--- src/rtl/agc_seq_pkg.sv ---
// rtl/agc_seq_pkg.sv - op codes, FSM encoding and step-entry layout for the AGC sequencer
package agc_seq_pkg;

    localparam int OP_W = 2;

    localparam logic [OP_W-1:0] OP_SET   = 2'd0;
    localparam logic [OP_W-1:0] OP_CLR   = 2'd1;
    localparam logic [OP_W-1:0] OP_PULSE = 2'd2;
    localparam logic [OP_W-1:0] OP_END   = 2'd3;

    typedef enum logic [2:0] {
        ST_IDLE,
        ST_FETCH,
        ST_WAIT,
        ST_PULSE,
        ST_DONE
    } seq_state_e;

    // Entry layout, MSB first: {op, mask, delay, plen}
    function automatic int entry_width(input int nch, input int tw, input int pw);
        return OP_W + nch + tw + pw;
    endfunction

endpackage

--- src/rtl/agc_clock_div.sv ---
// rtl/agc_clock_div.sv - free-running toggle divider producing the AGC CLOCK from SIM_CLK
module agc_clock_div #(
    parameter int CLK_HALF = 12
) (
    input  logic clk_i,
    input  logic rst_i,
    output logic clk_o
);
    localparam int CNT_W = (CLK_HALF > 1) ? $clog2(CLK_HALF) : 1;

    logic [CNT_W-1:0] cnt_q;
    logic             clk_q;

    always_ff @(posedge clk_i) begin
        if (rst_i) begin
            cnt_q <= '0;
            clk_q <= 1'b0;
        end else if (cnt_q == CNT_W'(CLK_HALF - 1)) begin
            cnt_q <= '0;
            clk_q <= ~clk_q;
        end else begin
            cnt_q <= cnt_q + 1'b1;
        end
    end

    assign clk_o = clk_q;

endmodule

--- src/rtl/agc_monitor_sequencer.sv ---
// rtl/agc_monitor_sequencer.sv - table-driven set/clear/pulse sequencer for AGC monitor discretes
module agc_monitor_sequencer
    import agc_seq_pkg::*;
#(
    parameter int             NCH      = 8,
    parameter int             DEPTH    = 16,
    parameter int             TW       = 24,
    parameter int             PW       = 16,
    parameter logic [NCH-1:0] INIT_VAL = '0,
    parameter int             CLK_HALF = 12
) (
    input  logic                     SIM_CLK,
    input  logic                     SIM_RST,
    input  logic                     wr_en,
    input  logic [$clog2(DEPTH)-1:0] wr_addr,
    input  logic [OP_W-1:0]          wr_op,
    input  logic [NCH-1:0]           wr_mask,
    input  logic [TW-1:0]            wr_delay,
    input  logic [PW-1:0]            wr_plen,
    input  logic                     start,
    input  logic                     abort,
    output logic [NCH-1:0]           chan,
    output logic                     busy,
    output logic                     done,
    output logic                     wr_err,
    output logic [$clog2(DEPTH)-1:0] step_idx,
    output logic                     CLOCK
);
    localparam int            AW       = $clog2(DEPTH);
    localparam int            CW       = (TW > PW) ? TW : PW;
    localparam int            EW       = entry_width(NCH, TW, PW);
    localparam logic [AW-1:0] LAST_IDX = AW'(DEPTH - 1);

    logic [EW-1:0]   table_q [DEPTH];
    logic [EW-1:0]   entry;
    logic [OP_W-1:0] f_op;
    logic [NCH-1:0]  f_mask;
    logic [TW-1:0]   f_delay;
    logic [PW-1:0]   f_plen;

    seq_state_e      state_q;
    logic [NCH-1:0]  chan_q;
    logic            busy_q;
    logic            done_q;
    logic            wr_err_q;
    logic [AW-1:0]   step_idx_q;
    logic [CW-1:0]   cnt_q;
    logic [OP_W-1:0] op_q;
    logic [NCH-1:0]  mask_q;
    logic [PW-1:0]   plen_q;

    // Table is plain storage with no reset; it only accepts writes while idle.
    always_ff @(posedge SIM_CLK) begin
        if (wr_en && state_q == ST_IDLE) begin
            table_q[wr_addr] <= {wr_op, wr_mask, wr_delay, wr_plen};
        end
    end

    assign entry   = table_q[step_idx_q];
    assign f_op    = entry[EW-1 -: OP_W];
    assign f_mask  = entry[TW+PW +: NCH];
    assign f_delay = entry[PW +: TW];
    assign f_plen  = entry[0 +: PW];

    always_ff @(posedge SIM_CLK) begin
        if (SIM_RST) begin
            state_q    <= ST_IDLE;
            chan_q     <= INIT_VAL;
            busy_q     <= 1'b0;
            done_q     <= 1'b0;
            wr_err_q   <= 1'b0;
            step_idx_q <= '0;
            cnt_q      <= '0;
            op_q       <= OP_END;
            mask_q     <= '0;
            plen_q     <= '0;
        end else begin
            done_q   <= 1'b0;
            wr_err_q <= wr_en && (state_q != ST_IDLE);
            if (abort) begin
                state_q <= ST_IDLE;
                chan_q  <= INIT_VAL;
                busy_q  <= 1'b0;
            end else begin
                case (state_q)
                    ST_IDLE: begin
                        if (start) begin
                            state_q    <= ST_FETCH;
                            busy_q     <= 1'b1;
                            step_idx_q <= '0;
                        end
                    end
                    ST_FETCH: begin
                        op_q   <= f_op;
                        mask_q <= f_mask;
                        plen_q <= f_plen;
                        cnt_q  <= CW'(f_delay);
                        if (f_op == OP_END) begin
                            state_q <= ST_DONE;
                            done_q  <= 1'b1;
                            busy_q  <= 1'b0;
                        end else begin
                            state_q <= ST_WAIT;
                        end
                    end
                    ST_WAIT: begin
                        if (cnt_q != '0) begin
                            cnt_q <= cnt_q - 1'b1;
                        end else if (op_q == OP_SET || op_q == OP_CLR) begin
                            chan_q <= (op_q == OP_SET) ? (chan_q | mask_q) : (chan_q & ~mask_q);
                            if (step_idx_q == LAST_IDX) begin
                                state_q <= ST_DONE;
                                done_q  <= 1'b1;
                                busy_q  <= 1'b0;
                            end else begin
                                state_q    <= ST_FETCH;
                                step_idx_q <= step_idx_q + 1'b1;
                            end
                        end else begin
                            // Counter holds remaining high cycles minus one; plen=0 still gives one cycle.
                            chan_q  <= chan_q | mask_q;
                            cnt_q   <= (plen_q == '0) ? '0 : CW'(plen_q) - CW'(1);
                            state_q <= ST_PULSE;
                        end
                    end
                    ST_PULSE: begin
                        if (cnt_q != '0) begin
                            cnt_q <= cnt_q - 1'b1;
                        end else begin
                            chan_q <= chan_q & ~mask_q;
                            if (step_idx_q == LAST_IDX) begin
                                state_q <= ST_DONE;
                                done_q  <= 1'b1;
                                busy_q  <= 1'b0;
                            end else begin
                                state_q    <= ST_FETCH;
                                step_idx_q <= step_idx_q + 1'b1;
                            end
                        end
                    end
                    ST_DONE: begin
                        state_q <= ST_IDLE;
                    end
                    default: begin
                        state_q <= ST_IDLE;
                    end
                endcase
            end
        end
    end

    agc_clock_div #(
        .CLK_HALF(CLK_HALF)
    ) u_clk_div (
        .clk_i(SIM_CLK),
        .rst_i(SIM_RST),
        .clk_o(CLOCK)
    );

    assign chan     = chan_q;
    assign busy     = busy_q;
    assign done     = done_q;
    assign wr_err   = wr_err_q;
    assign step_idx = step_idx_q;

endmodule

--- config.mk ---
export PLATFORM = ihp-sg13g2
export DESIGN_NAME = agc_monitor_sequencer
export DESIGN_NICKNAME = d
export VERILOG_FILES = /design/src/rtl/agc_seq_pkg.sv /design/src/rtl/agc_clock_div.sv /design/src/rtl/agc_monitor_sequencer.sv
export SDC_FILE = /design/constraint.sdc
export NUM_CORES = 1
export LEC_CHECK = 0
export CORE_MARGIN = 20
export CORE_UTILIZATION = 55
export CTS_CLUSTER_DIAMETER = 150
export CTS_CLUSTER_SIZE = 7
export DETAILED_ROUTE_END_ITERATION = 8
export DONT_BUFFER_PORTS = 1
export PLACE_DENSITY = 0.72
export SYNTH_ARGS = -nofsm -noshare
export SYNTH_HDL_FRONTEND = slang
export SYNTH_SLANG_ARGS = --single-unit
--- constraint.sdc ---
create_clock -name SIM_CLK -period 2.7 [get_ports SIM_CLK]
set_input_delay 0.54 -clock SIM_CLK [delete_from_list [all_inputs] [get_ports SIM_CLK]]
set_output_delay 0.54 -clock SIM_CLK [all_outputs]
set_load 0.02 [all_outputs]
# After elaboration in Yosys (flattened, before gate mapping)
# Memories as Yosys holds them, arrays and structs flattened. A register that Yosys moved wholly into a read port is not among the register bits.
# Index checks and enable logic that the tools add are counted.
# totals
register_bits	73
ram_bits	800
in_bits	59
elab_cells	96
memories	1
# memory_table
memory	depth	word_bits	read_ports	rd_clocked_by_memory_dff	wr	line_no	source
table_q	16	50	1	1	1	agc_monitor_sequencer.sv:34	logic [EW-1:0] table_q [DEPTH];
# classes
addsub	4
eq_ne	14
mux	40
bitwise	5
n_reduce_logical	20
# op_table
operator	n
$mux W24	4
$pmux W24 S3	1
$mux W8	4
$mux W4	7
$reduce_bool A24 Y1	1
$sub A24 B1 Y24 const B	1
$mux W3	6
$sub A16 B1 Y17 const B	1
$logic_not A16 Y1	1
$pmux W8 S2	1
$mux W1	13
$ne A2 B2 Y1 const B	6
$pmux W3 S4	1
$pmux W4 S3	1
$reduce_and A6 Y1	2
$reduce_bool A3 Y1	3
$add A4 B1 Y4 const B	2
$and A8 B8 Y8	1
$eq A4 B4 Y1 const B	2
$not A8 Y8	1
$or A8 B8 Y8	1
$eq A3 B2 Y1 const B	2
$reduce_and A3 Y1	2
$pmux W1 S4	1
other kinds (15)	18

# Logic depth before layout (Yosys ltp)
# Gate-level depths: netlist of the first run.
# logic_depth
word_depth	7
mapped_depth	12

# Modules after synthesis
# A second synthesis of the first run with hierarchy kept.
# unflattened
hier_cells	2741
hier_area_um2	74197.6
# by_module_without_submodules
mod	instances	cells_each	area_each_um2	seq_area_each_um2
agc_monitor_sequencer	1	2720	73798.5	42718.2
agc_clock_div	1	21	399.2	244.9

# Least setup slack after synthesis of the first run
# No wires, ideal clock.
# synth_timing
kind	flip-flop to flip-flop
start	register (tool-made name)
end	register cnt_q[14]
setup_ns	0.125
arrival_time_ns	1.387
required_time_ns	2.575
slack_ns	1.189
path_stages_with_launch	9
path_buffers	4
period_less_slack_ns	1.511
path_cell_list	dfrbpq_1 buf_1 buf_4 buf_4 buf_2 mux4_1 mux4_1 a22oi_1 a21oi_1
# synth_lines
item	line_no	source
to (signal assigned)	agc_monitor_sequencer.sv:97	cnt_q <= CW'(f_delay);
to (signal assigned)	agc_monitor_sequencer.sv:108	cnt_q <= cnt_q - 1'b1;
to (signal assigned)	agc_monitor_sequencer.sv:122	cnt_q <= (plen_q == '0) ? '0 : CW'(plen_q) - CW'(1);
to (decl)	agc_monitor_sequencer.sv:47	logic [CW-1:0] cnt_q;

# Final worst setup path of the first run
# layout_timing
start	register state_q[1]
end	memory table_q[7][43] (netlist name)
# layout_between
elab_chain_cells	4
# layout_rtl
item	line_no	source
from (decl)	agc_monitor_sequencer.sv:41	seq_state_e state_q;
from (signal assigned)	agc_monitor_sequencer.sv:67	state_q <= ST_IDLE;
from (signal assigned)	agc_monitor_sequencer.sv:81	state_q <= ST_IDLE;
from (signal assigned)	agc_monitor_sequencer.sv:88	state_q <= ST_FETCH;
$logic_not A3 Y1	agc_monitor_sequencer.sv:54	if (wr_en && state_q == ST_IDLE) begin
$logic_and A1 B1 Y1	agc_monitor_sequencer.sv:54	
$mux W1	agc_monitor_sequencer.sv:54	
$mux W1 (not written as such)	agc_monitor_sequencer.sv:55	table_q[wr_addr] <= {wr_op, wr_mask, wr_delay, wr_plen};
to (decl)	agc_monitor_sequencer.sv:34	
# Every way passes these cells.

==> reports/metrics.yaml, run 1 <==
antenna_found_initial: 1
io-pin-count: 75
ctsResizeCount: 0
timing.rr.end: "table_q[7][43]"
cts-root-buf: "buf_16"
drv_cap: 0
htree_levels: 5
cp_max_fo: 8
firstDrtPassIters: 4
final_cells: 3698
fin_skew_ps: 10.2
timing.final.crit_share_pct: 89.1
clock_sinks: 877
syn_inst: 2707
worst_setup_path_end_kind: "register"
drc_errors: 0
min_path_cells: 1
dieArea_um2: 166000
slew_viol_final: 0
start_util_pct: 55.7
r2r_cells: 6
synth_seq_cells: 877
cts_tree: "built"
ys_types: 36
wl_per_cell_um: 37.0
final_antenna_net_count: 0
viasPerCell: 6.32
synth.cell_area_um2: 74100
drv_fanout: 1
reg2reg_slack_ps: 290
nets: 3756
vias: 23400
grt_pass1_wl_um: 204000
slew_headroom_pct: 78.2
wirelength_um: 137000
hold_end: "mask_q[7]"
critPathKind: "register to register"
min_path_type: "input port to register"
gp_congestion: 0.474
core_area_um2: 133000
violations: "max-fanout violations"
insertedDiodeCount: 0
finalSetupTns_ps: 0
io_buffers: 0
setup_viol: 0
yosysSeqAreaShare_pct: 58.0
leakage_nw: 3540
avgSynthCellArea_um2: 27.4
min-delay-start: "SIM_RST"
timing.critical_path.from_type: "register"
grt_use_total_pct: 10.6
period_needed_ps: 2410
dp_cells: 3520
reg2reg_from: "state_q[1]"
worstMarginPinSlew_ps: 546
rsz0062_at_grt: "false"
grt-ovfl-total: 0
grt_pass1_vias: 25800
place_hpwl_um: 98900
rows: 96
syn_to_final_growth_pct: 18.4
grt_max_degree: 49
cts_setup_buffers: 0
cts-hold-fix-buffers: 0
synth_warnings: 1
timing.fmax_mhz: 416
p_per_area_nw_per_um2: 452
ir_drop_uv: 20700
clkSlewWorstSetupHoldPaths_ps: 20
synth_flop_cell: "dfrbpq_1"
numCtsBuffers: 175
die_w_um: 407
crit_arrival_ps: 2690
clk_latency_ps: 400
status: "finished with violations"
drive_above_1_share_pct: 7.00
cp.required_ps: 2980
clockBufferDepth: 4
hold_viol: 0
dieHeight_um: 407
startpoint: "state_q[1]"
tap_cells: 0
drtIter0Drc: 1178
power breakdown:
| part | internal [W] | switching (W) |
|---|---|---|
| Combinational | 0.00218 | 0.00108 |
| Clock | 0.00958 | 0.00425 |
| Sequential | 0.0215 | 0.00109 |
per-stage QoR:
| step | area, µm² | utilization (%) | setup slack, ps | total power, W | hold slack [ps] |
|---|---|---|---|---|---|
| final | 87700 | 65.9 | 295 | 0.0396 | 207 |
| after global routing | 87700 | 65.9 | 168 | 0.0407 | 193 |
| after CTS | 87700 | 65.9 | 343 | 0.0397 | 193 |
| after detailed placement | 79600 | 59.8 | 358 | 0.0259 | 289 |
| after global placement | 79600 | 59.8 | 409 | 0.0257 | 281 |
| after floorplan | 80400 | - | 1190 | 0.0250 | 287 |
cell type report:
class / instances / area [µm²]
fillers: 5632 / 45400
flip-flops and latches: 877 / 43000
multi-input cells: 1485 / 28100
clock buffers: 178 / 8070
tie cells: 877 / 6360
repair buffers: 267 / 2160
inverters: 14 / 76.2
cells by family after synthesis:
group | after synthesis | synth area share, %
AO/OA/AOI/OAI | 170 | 2.28
XOR/XNOR | 17 | 0.333
buffers and inverters | 344 | 4.09
flip-flops | 877 | 58.0
multiplexers | 1054 | 32.3
other | 1 | 0.00980
AND/OR/NAND/NOR | 244 | 2.98
worst max-delay path, cell delays in order, from the launching register on:
cell and delay (ps):
dfrbpq_1 240, nor3_1 470, nand4_1 360, nor2_1 500, buf_2 290, buf_2 230
mux2_1 200
how the worst max path moves through the flow:
stage | end | slack (ps)
2_1_floorplan | cnt_q[14] | 1190
3_3_place_gp | table_q[7][44] | 410
3_5_place_dp | table_q[7][43] | 360
4_1_cts | table_q[7][43] | 340
5_1_grt | table_q[7][20] | 170
6_report | table_q[7][43] | 290
cells in the final DEF, fill, tap and decap left out, types with 2 or more instances in the layout:
cell / instances
buf_16: 178
nor4_2: 6
nand2b_1: 17
buf_1: 204
nor3_1: 23
or4_1: 4
a21oi_2: 6
nor2_1: 36
or2_1: 3
dfrbpq_1: 877
nand4_1: 8
a21o_1: 4
xnor2_1: 10
a221oi_1: 16
mux2_1: 814
and3_1: 2
nand3b_1: 3
nand2_1: 82
xor2_1: 7
nor4_1: 4
buf_2: 51
a22oi_1: 7
and2_1: 6
nand3_1: 16
o21ai_1: 49
a21oi_1: 88
buf_4: 7
inv_1: 14
tiehi: 877
nor3_2: 4
nor2b_1: 20
mux4_1: 240
buf_8: 5
or3_1: 5
and4_1: 3
metal layers:
metal | vias to the layer above | routed length [µm] | part of all wire [%] | global-route usage (%)
Metal1 | 12000 | - | - | -
Metal2 | 11000 | 72800 | 53 | 25.8
Metal3 | 344 | 61500 | 45 | 17.3
Metal4 | 6 | 2370 | 1.7 | 0.114
Metal5 | - | 188 | 0.14 | 0.0533
flip-flops by register name (all words and copies together) (netlist names), named ones only:
signal and flops:
busy 1, chan 8, cnt_q 24, done 1
mask_q 8, op_q 2, plen_q 16, state_q 3
step_idx 4, table_q 800, u_clk_div.clk_o 1, u_clk_div.cnt_q 4
wr_err 1
cell usage after synthesis (4+ instances only):
cell / n / area, µm²
or3_1: 5 / 63.5
buf_4: 34 / 494
nor3_2: 4 / 65.3
nand3_1: 16 / 145
nand2b_1: 17 / 154
nand2_1: 82 / 595
buf_8: 7 / 165
a221oi_1: 16 / 232
nor4_1: 4 / 43.5
dfrbpq_1: 877 / 43000
xor2_1: 7 / 102
mux2_1: 814 / 14800
nor2_1: 36 / 261
o21ai_1: 49 / 445
buf_2: 110 / 998
and2_1: 6 / 54.4
a21oi_2: 6 / 87.1
inv_1: 14 / 76.2
mux4_1: 240 / 9140
xnor2_1: 10 / 145
a21o_1: 4 / 50.8
or4_1: 4 / 58.1
nand4_1: 8 / 87.1
a21oi_1: 88 / 798
nor2b_1: 20 / 181
nor4_2: 6 / 131
a22oi_1: 7 / 75.9
nor3_1: 23 / 209
buf_1: 179 / 1300
Note: power is estimated with default switching activity, not from simulation.
==> run 2: changes to the inputs <==
- ABC_AREA: unset -> 1
==> run 2 against run 1 <==
The run still ends with max-fanout violations unresolved. Sequential cell count unchanged. Global-route usage rose by 1.6 points. Critical path depth is 10 higher. Final area rose by 5.8%. Register-to-register slack got worse by 130 ps. Utilization increased by 1.3 points. First-iteration DRC count increased by 70%. Routed wire length rose by 19%. Power increased by 0.58%. Worst setup slack worse by 130 ps.
==> reports/metrics.yaml, run 2 <==
timing.fmax_mhz: 394  # -5.3%
yosys-top-cells-area: "dfrbpq_1 56%, o21ai_1 13%, nand2_1 9.7%"
clock_sinks: 877  # unchanged
largest_reg_flops: 800  # unchanged
synth.top_cell.area_share_pct: 56.0  # -2.0 points
violations: "max-fanout violations"
min_path_type: "input port to register"
vias: 36200  # +55%
grt-ovfl-total: 0  # unchanged
drive_above_1_share_pct: 4.76  # -2.2 points
cts-root-buf: "buf_16"
drc_errors: 0  # unchanged
drv_fanout: 1  # unchanged
rsz0062_at_grt: "false"
grt_use_total_pct: 12.2  # +1.6 points
crit_arrival_ps: 2810  # +120 ps
clkSlewWorstSetupHoldPaths_ps: 20  # about the same
timing.critical_path.from_type: "register"
cts-hold-fix-buffers: 0  # unchanged
yosysSeqAreaShare_pct: 56.0  # -2.0 points
htree_levels: 5  # unchanged
synth_warnings: 1  # unchanged
antenna_found_initial: 0  # -1
rows: 98  # +2.1%
synth.cell_area_um2: 76700  # +3.6%
grt_max_degree: 18  # -63%
syn_inst: 4874  # +80%
fin_skew_ps: 10.4  # +0.228 ps
start_util_pct: 55.5  # -0.12 points
cp_max_fo: 8  # unchanged
hold_viol: 0  # unchanged
clockBufferDepth: 4  # unchanged
grt_pass1_vias: 35800  # +39%
firstDrtPassIters: 7  # +3
numCtsBuffers: 175  # unchanged
io-pin-count: 75  # unchanged
final_util_pct: 67.2  # +1.3 points
cp.required_ps: 2980  # about the same
slew_viol_final: 0  # unchanged
avgSynthCellArea_um2: 15.7  # -42%
drv_cap: 0  # unchanged
yosysMostFrequentCell: "o21ai_1"
final_common_cell: "o21ai_1"
tap_cells: 0  # unchanged
final_cell_mix: "1110 x o21ai_1, 1030 x nand2_1, 877 x dfrbpq_1, 877 x tiehi, 617 x buf_1"
timing.final.crit_share_pct: 94.0  # +4.9 points
syn_to_final_growth_pct: 20.9
status: "finished with violations"
gp_congestion: 0.470  # -0.99%
viasPerCell: 5.86  # -7.3%
finalSetupTns_ps: 0  # unchanged
synth_top_area_cell: "dfrbpq_1"
synth_flop_cell: "dfrbpq_1"
worst_setup_path_end_kind: "register"
synth_seq_cells: 877  # unchanged
core_area_um2: 138000  # +3.8%
largest_register: "table_q"
drtIter0Drc: 2005  # +70%
nets: 6237  # +66%
io_buffers: 0  # unchanged
ys_types: 37  # +2.8%
cts_setup_buffers: 0  # unchanged
dieArea_um2: 171000  # +3.2%
slew_headroom_pct: 80.5  # +2.2 points
cts_tree: "built"
top_regs: "table_q (800), cnt_q (24), plen_q (16)"
die_w_um: 413  # +1.6%
leakage_nw: 3400  # -3.7%
place_hpwl_um: 121000  # +23%
clk_latency_ps: 400  # about the same
insertedDiodeCount: 0  # unchanged
worstMarginPinSlew_ps: 490  # -56.2 ps
wl_per_cell_um: 26.4  # -29%
critPathKind: "register to register"
ir_drop_uv: 16600  # -20%
period_needed_ps: 2540  # +133 ps
setup_viol: 0  # unchanged
yosys-top-cells-count: "1110 x o21ai_1, 1030 x nand2_1, 877 x dfrbpq_1"
dieHeight_um: 413  # +1.6%
wirelength_um: 163000  # +19%
p_per_area_nw_per_um2: 430  # -4.9%
grt_pass1_wl_um: 250000  # +23%
final_antenna_net_count: 0  # unchanged
ctsResizeCount: 0  # unchanged
run 2: changes by cell type after synthesis, moves of 240 or more:
cell     delta
o21ai_1  +1061
nand2_1   +948
mux2_1    -777
nand3_1   +318
inv_1     +250
mux4_1    -240
run 2: area by class of cell:
cell class | count | area [µm²]
fillers | 6715 | 45400
flip-flops and latches | 877 | 43000
multi-input cells | 3292 | 28600
clock buffers | 178 | 8070
tie cells | 877 | 6360
repair buffers | 688 | 5330
inverters | 267 | 1490
run 2: cell families after synthesis:
logic type	synth area share [%]
flops	56.0
simple gates	18.3
mux	0.875
buf+inv	6.76
xor+xnor	0.284
compound gates	17.8
other cells	0.00946
run 2: worst paths after layout:
check | slack [ps] | endpoint | start | cells past startpoint
setup / recovery | 160 | cnt_q[1] | cnt_q[0] | 16
hold / removal | 200 | mask_q[7] | SIM_RST | 1
setup reg to reg | 160 | cnt_q[1] | cnt_q[0] | 16
hold reg to reg | 270 | u_clk_div.cnt_q[0] | u_clk_div.cnt_q[0] | 1
run 2: where the power goes:
group          switching, W  internal, W
sequential          0.00101       0.0214
clock               0.00431      0.00958
combinational       0.00202      0.00152
run 2: per-stage QoR:
stage | hold slack (ps) | instances | worst slack, ps | power (W) | area [µm²]
after floorplan | 245 | 5750 | 1050 | 0.0249 | 83100
after global placement | 258 | 6001 | 285 | 0.0258 | 84700
after detailed placement | 264 | 6001 | 249 | 0.0260 | 84700
after CTS | 128 | 6179 | 234 | 0.0399 | 92800
after global routing | 119 | 6179 | 34.5 | 0.0411 | 92800
final | 195 | 6179 | 161 | 0.0399 | 92800
run 2: critical path, stage by stage (launching register included):
cell	delay [ps]
dfrbpq_1	200
nor2_2	90
nand2b_2	80
nor2_2	80
nand2_2	80
nor2_2	100
inv_4	40
nor2b_2	110
nand4_1	430
nor2_2	360
inv_16	60
nor2_2	160
nand2_2	80
nand2_2	110
buf_1	210
nand2_1	130
a21oi_1	80
run 2: per-layer routing:
layer   wire [µm]  up-vias  GRT usage, %  part of all wire [%]
Metal5        266        -        0.0554                  0.16
Metal4       7770        8         0.337                   4.8
Metal3      72700     1066          19.8                    45
Metal2      82400    16400          29.5                    50
Metal1          -    18700             -                     -
==> run 3: changes to the inputs <==
==> constraint.sdc (replaced) <==
create_clock -name SIM_CLK -period 2.7 [get_ports SIM_CLK]
set_input_delay 0.27 -clock SIM_CLK [delete_from_list [all_inputs] [get_ports SIM_CLK]]
set_output_delay 0.27 -clock SIM_CLK [all_outputs]
set_load 0.02 [all_outputs]
==> run 3 against run 2 <==
Maximum frequency grew 2.1%. Final cell count up 0.50%. Largest power group unchanged. Sequential share of layout area fell by 0.17 points. The flow still finishes with violations (max-fanout violations). Combinational power is 1% higher.
==> reports/metrics.yaml, run 3 (synthesized netlist as in run 2, its figures left out) <==
insertedDiodeCount: 0  # unchanged
vias: 36700  # +1.3%
critPathKind: "register to register"
min_path_type: "input port to register"
numCtsBuffers: 175  # unchanged
cp.required_ps: 2960  # -20 ps
fin_skew_ps: 11.0  # +0.566 ps
wl_metal4_um: 8610  # +11%
worst_setup_path_end_kind: "register"
die_w_um: 413  # unchanged
period_needed_ps: 2490  # -52.8 ps
clkSlewWorstSetupHoldPaths_ps: 20  # about the same
start_util_pct: 55.5  # unchanged
leakage_nw: 3370  # -1.1%
postPlaceCellArea_um2: 84600  # -0.15%
wl_per_cell_um: 26.7  # +1.3%
rsz0062_at_grt: "false"
wirelength_um: 166000  # +1.8%
layout_setup_ws_ps: 214  # +52.8 ps
grt_pass1_wl_um: 253000  # +1.2%
drtIter0Drc: 2214  # +10%
grt_use_total_pct: 12.4  # +0.18 points
dieHeight_um: 413  # unchanged
rows: 98  # unchanged
viasPerCell: 5.90  # +0.80%
tap_cells: 0  # unchanged
top_regs: "table_q (800), cnt_q (24), plen_q (16)"
finalSetupTns_ps: 0  # unchanged
crit_slowest_cell: "nand4_1"
maxUsedRoutingLayer: "Metal5"
wl_metal3_um: 72900  # +0.28%
critPathBufInv: 3  # unchanged
ir_drop_uv: 25700  # +55%
clk_latency_ps: 400  # about the same
dpl_worst_slack_ps: 218  # -31.6 ps
drive_above_1_share_pct: 4.57  # -0.18 points
violations: "max-fanout violations"
gp_congestion: 0.469  # -0.19%
antenna_found_initial: 1  # +1
clock_sinks: 877  # unchanged
p_total_w: 0.0399  # +0.10%
firstDrtPassIters: 7  # unchanged
slew_viol_final: 0  # unchanged
cts-root-buf: "buf_16"
io_buffers: 0  # unchanged
cpLargestDelayFamily: "simple AND/OR/NAND/NOR gates"
final_cell_mix: "1110 x o21ai_1, 1030 x nand2_1, 877 x dfrbpq_1, 877 x tiehi, 630 x buf_1"
final_common_cell: "o21ai_1"
drv_fanout: 1  # unchanged
setup_viol: 0  # unchanged
timing.fmax_mhz: 402  # +2.1%
final_antenna_net_count: 0  # unchanged
worstMarginPinSlew_ps: 438  # -52.1 ps
metal2_length_um: 84400  # +2.4%
hold_viol: 0  # unchanged
grt-ovfl-total: 0  # unchanged
status: "finished with violations"
timing.final.crit_share_pct: 92.1  # -2.0 points
clockBufferDepth: 4  # unchanged
p_per_area_nw_per_um2: 429  # -0.27%
drc_errors: 0  # unchanged
largest_reg_flops: 800  # unchanged
nets: 6268  # +0.50%
grt_pass1_vias: 35900  # +0.38%
core_area_um2: 138000  # unchanged
grt_max_degree: 17  # -1
stdcell_area_um2: 93100  # +0.37%
cts_setup_buffers: 0  # unchanged
place_hpwl_um: 124000  # +1.9%
cts_tree: "built"
htree_levels: 5  # unchanged
cp_max_fo: 8  # unchanged
drv_cap: 0  # unchanged
slew_headroom_pct: 82.5  # +2.1 points
slowest_delay_ps: 360  # -70 ps
dieArea_um2: 171000  # unchanged
cp_common_cell: "nor2_2"
io-pin-count: 75  # unchanged
crit_arrival_ps: 2750  # -60 ps
syn_to_final_growth_pct: 21.4
worstPathCellList: "nor2_2, nand2b_2, nor2_2, nand2_2, nor2_2, inv_4, nor2b_2, nand4_1, nor2_2, inv_16, nor2_2, nand2_2, nand2_2, buf_1, nand2_1, a21oi_1"
largest_register: "table_q"
timing.critical_path.from_type: "register"
==> run 3: what timing repair did <==
| action | 4_1_cts | 5_1_grt |
|---|---|---|
| hold buffers | 26 | 2 |
| setup endpoints to repair | 0 | 1 |
| hold endpoints to repair | 60 | 2 |
| resized for setup | 0 | 0 |
==> run 3: routing by layer <==
layer / up-vias / global-route usage [%]
Metal3: 1221 / 19.8
Metal4: 12 / 0.564
Metal1: 18700 / -
Metal2: 16700 / 30.2
Metal5: - / 0
==> run 3: power breakdown <==
group          total, W  internal [W]  switching (W)
sequential       0.0225        0.0214        0.00102
combinational   0.00357       0.00154        0.00203
clock            0.0139       0.00958        0.00431
total            0.0399        0.0326        0.00735
==> run 3: worst paths after layout <==
kind / endpoint / slack, ps / start / cells after the start
setup / recovery: cnt_q[0] / 210 / cnt_q[0] / 16
hold / removal: table_q[12][18] / 70 / wr_delay[2] / 2
setup reg to reg: cnt_q[0] / 210 / cnt_q[0] / 16
hold reg to reg: u_clk_div.cnt_q[3] / 280 / u_clk_div.cnt_q[3] / 2
==> run 3: area by class of cell <==
| type | instances | area (µm²) |
|---|---|---|
| clock buffer | 178 | 8070 |
| fill | 6754 | 45000 |
| inverter | 267 | 1490 |
| multi-input combinational | 3292 | 28600 |
| sequential | 877 | 43000 |
| tie | 877 | 6360 |
| timing repair buffer | 719 | 5680 |
==> run 3: stage by stage <==
step                      utilization, %  std cells  hold slack [ps]
after floorplan                        -       5750              245
after global placement              61.2       6002              262
after detailed placement            61.2       6002              272
after CTS                           67.4       6206             2.10
after global routing                67.4       6210             4.99
final                               67.4       6210             69.5
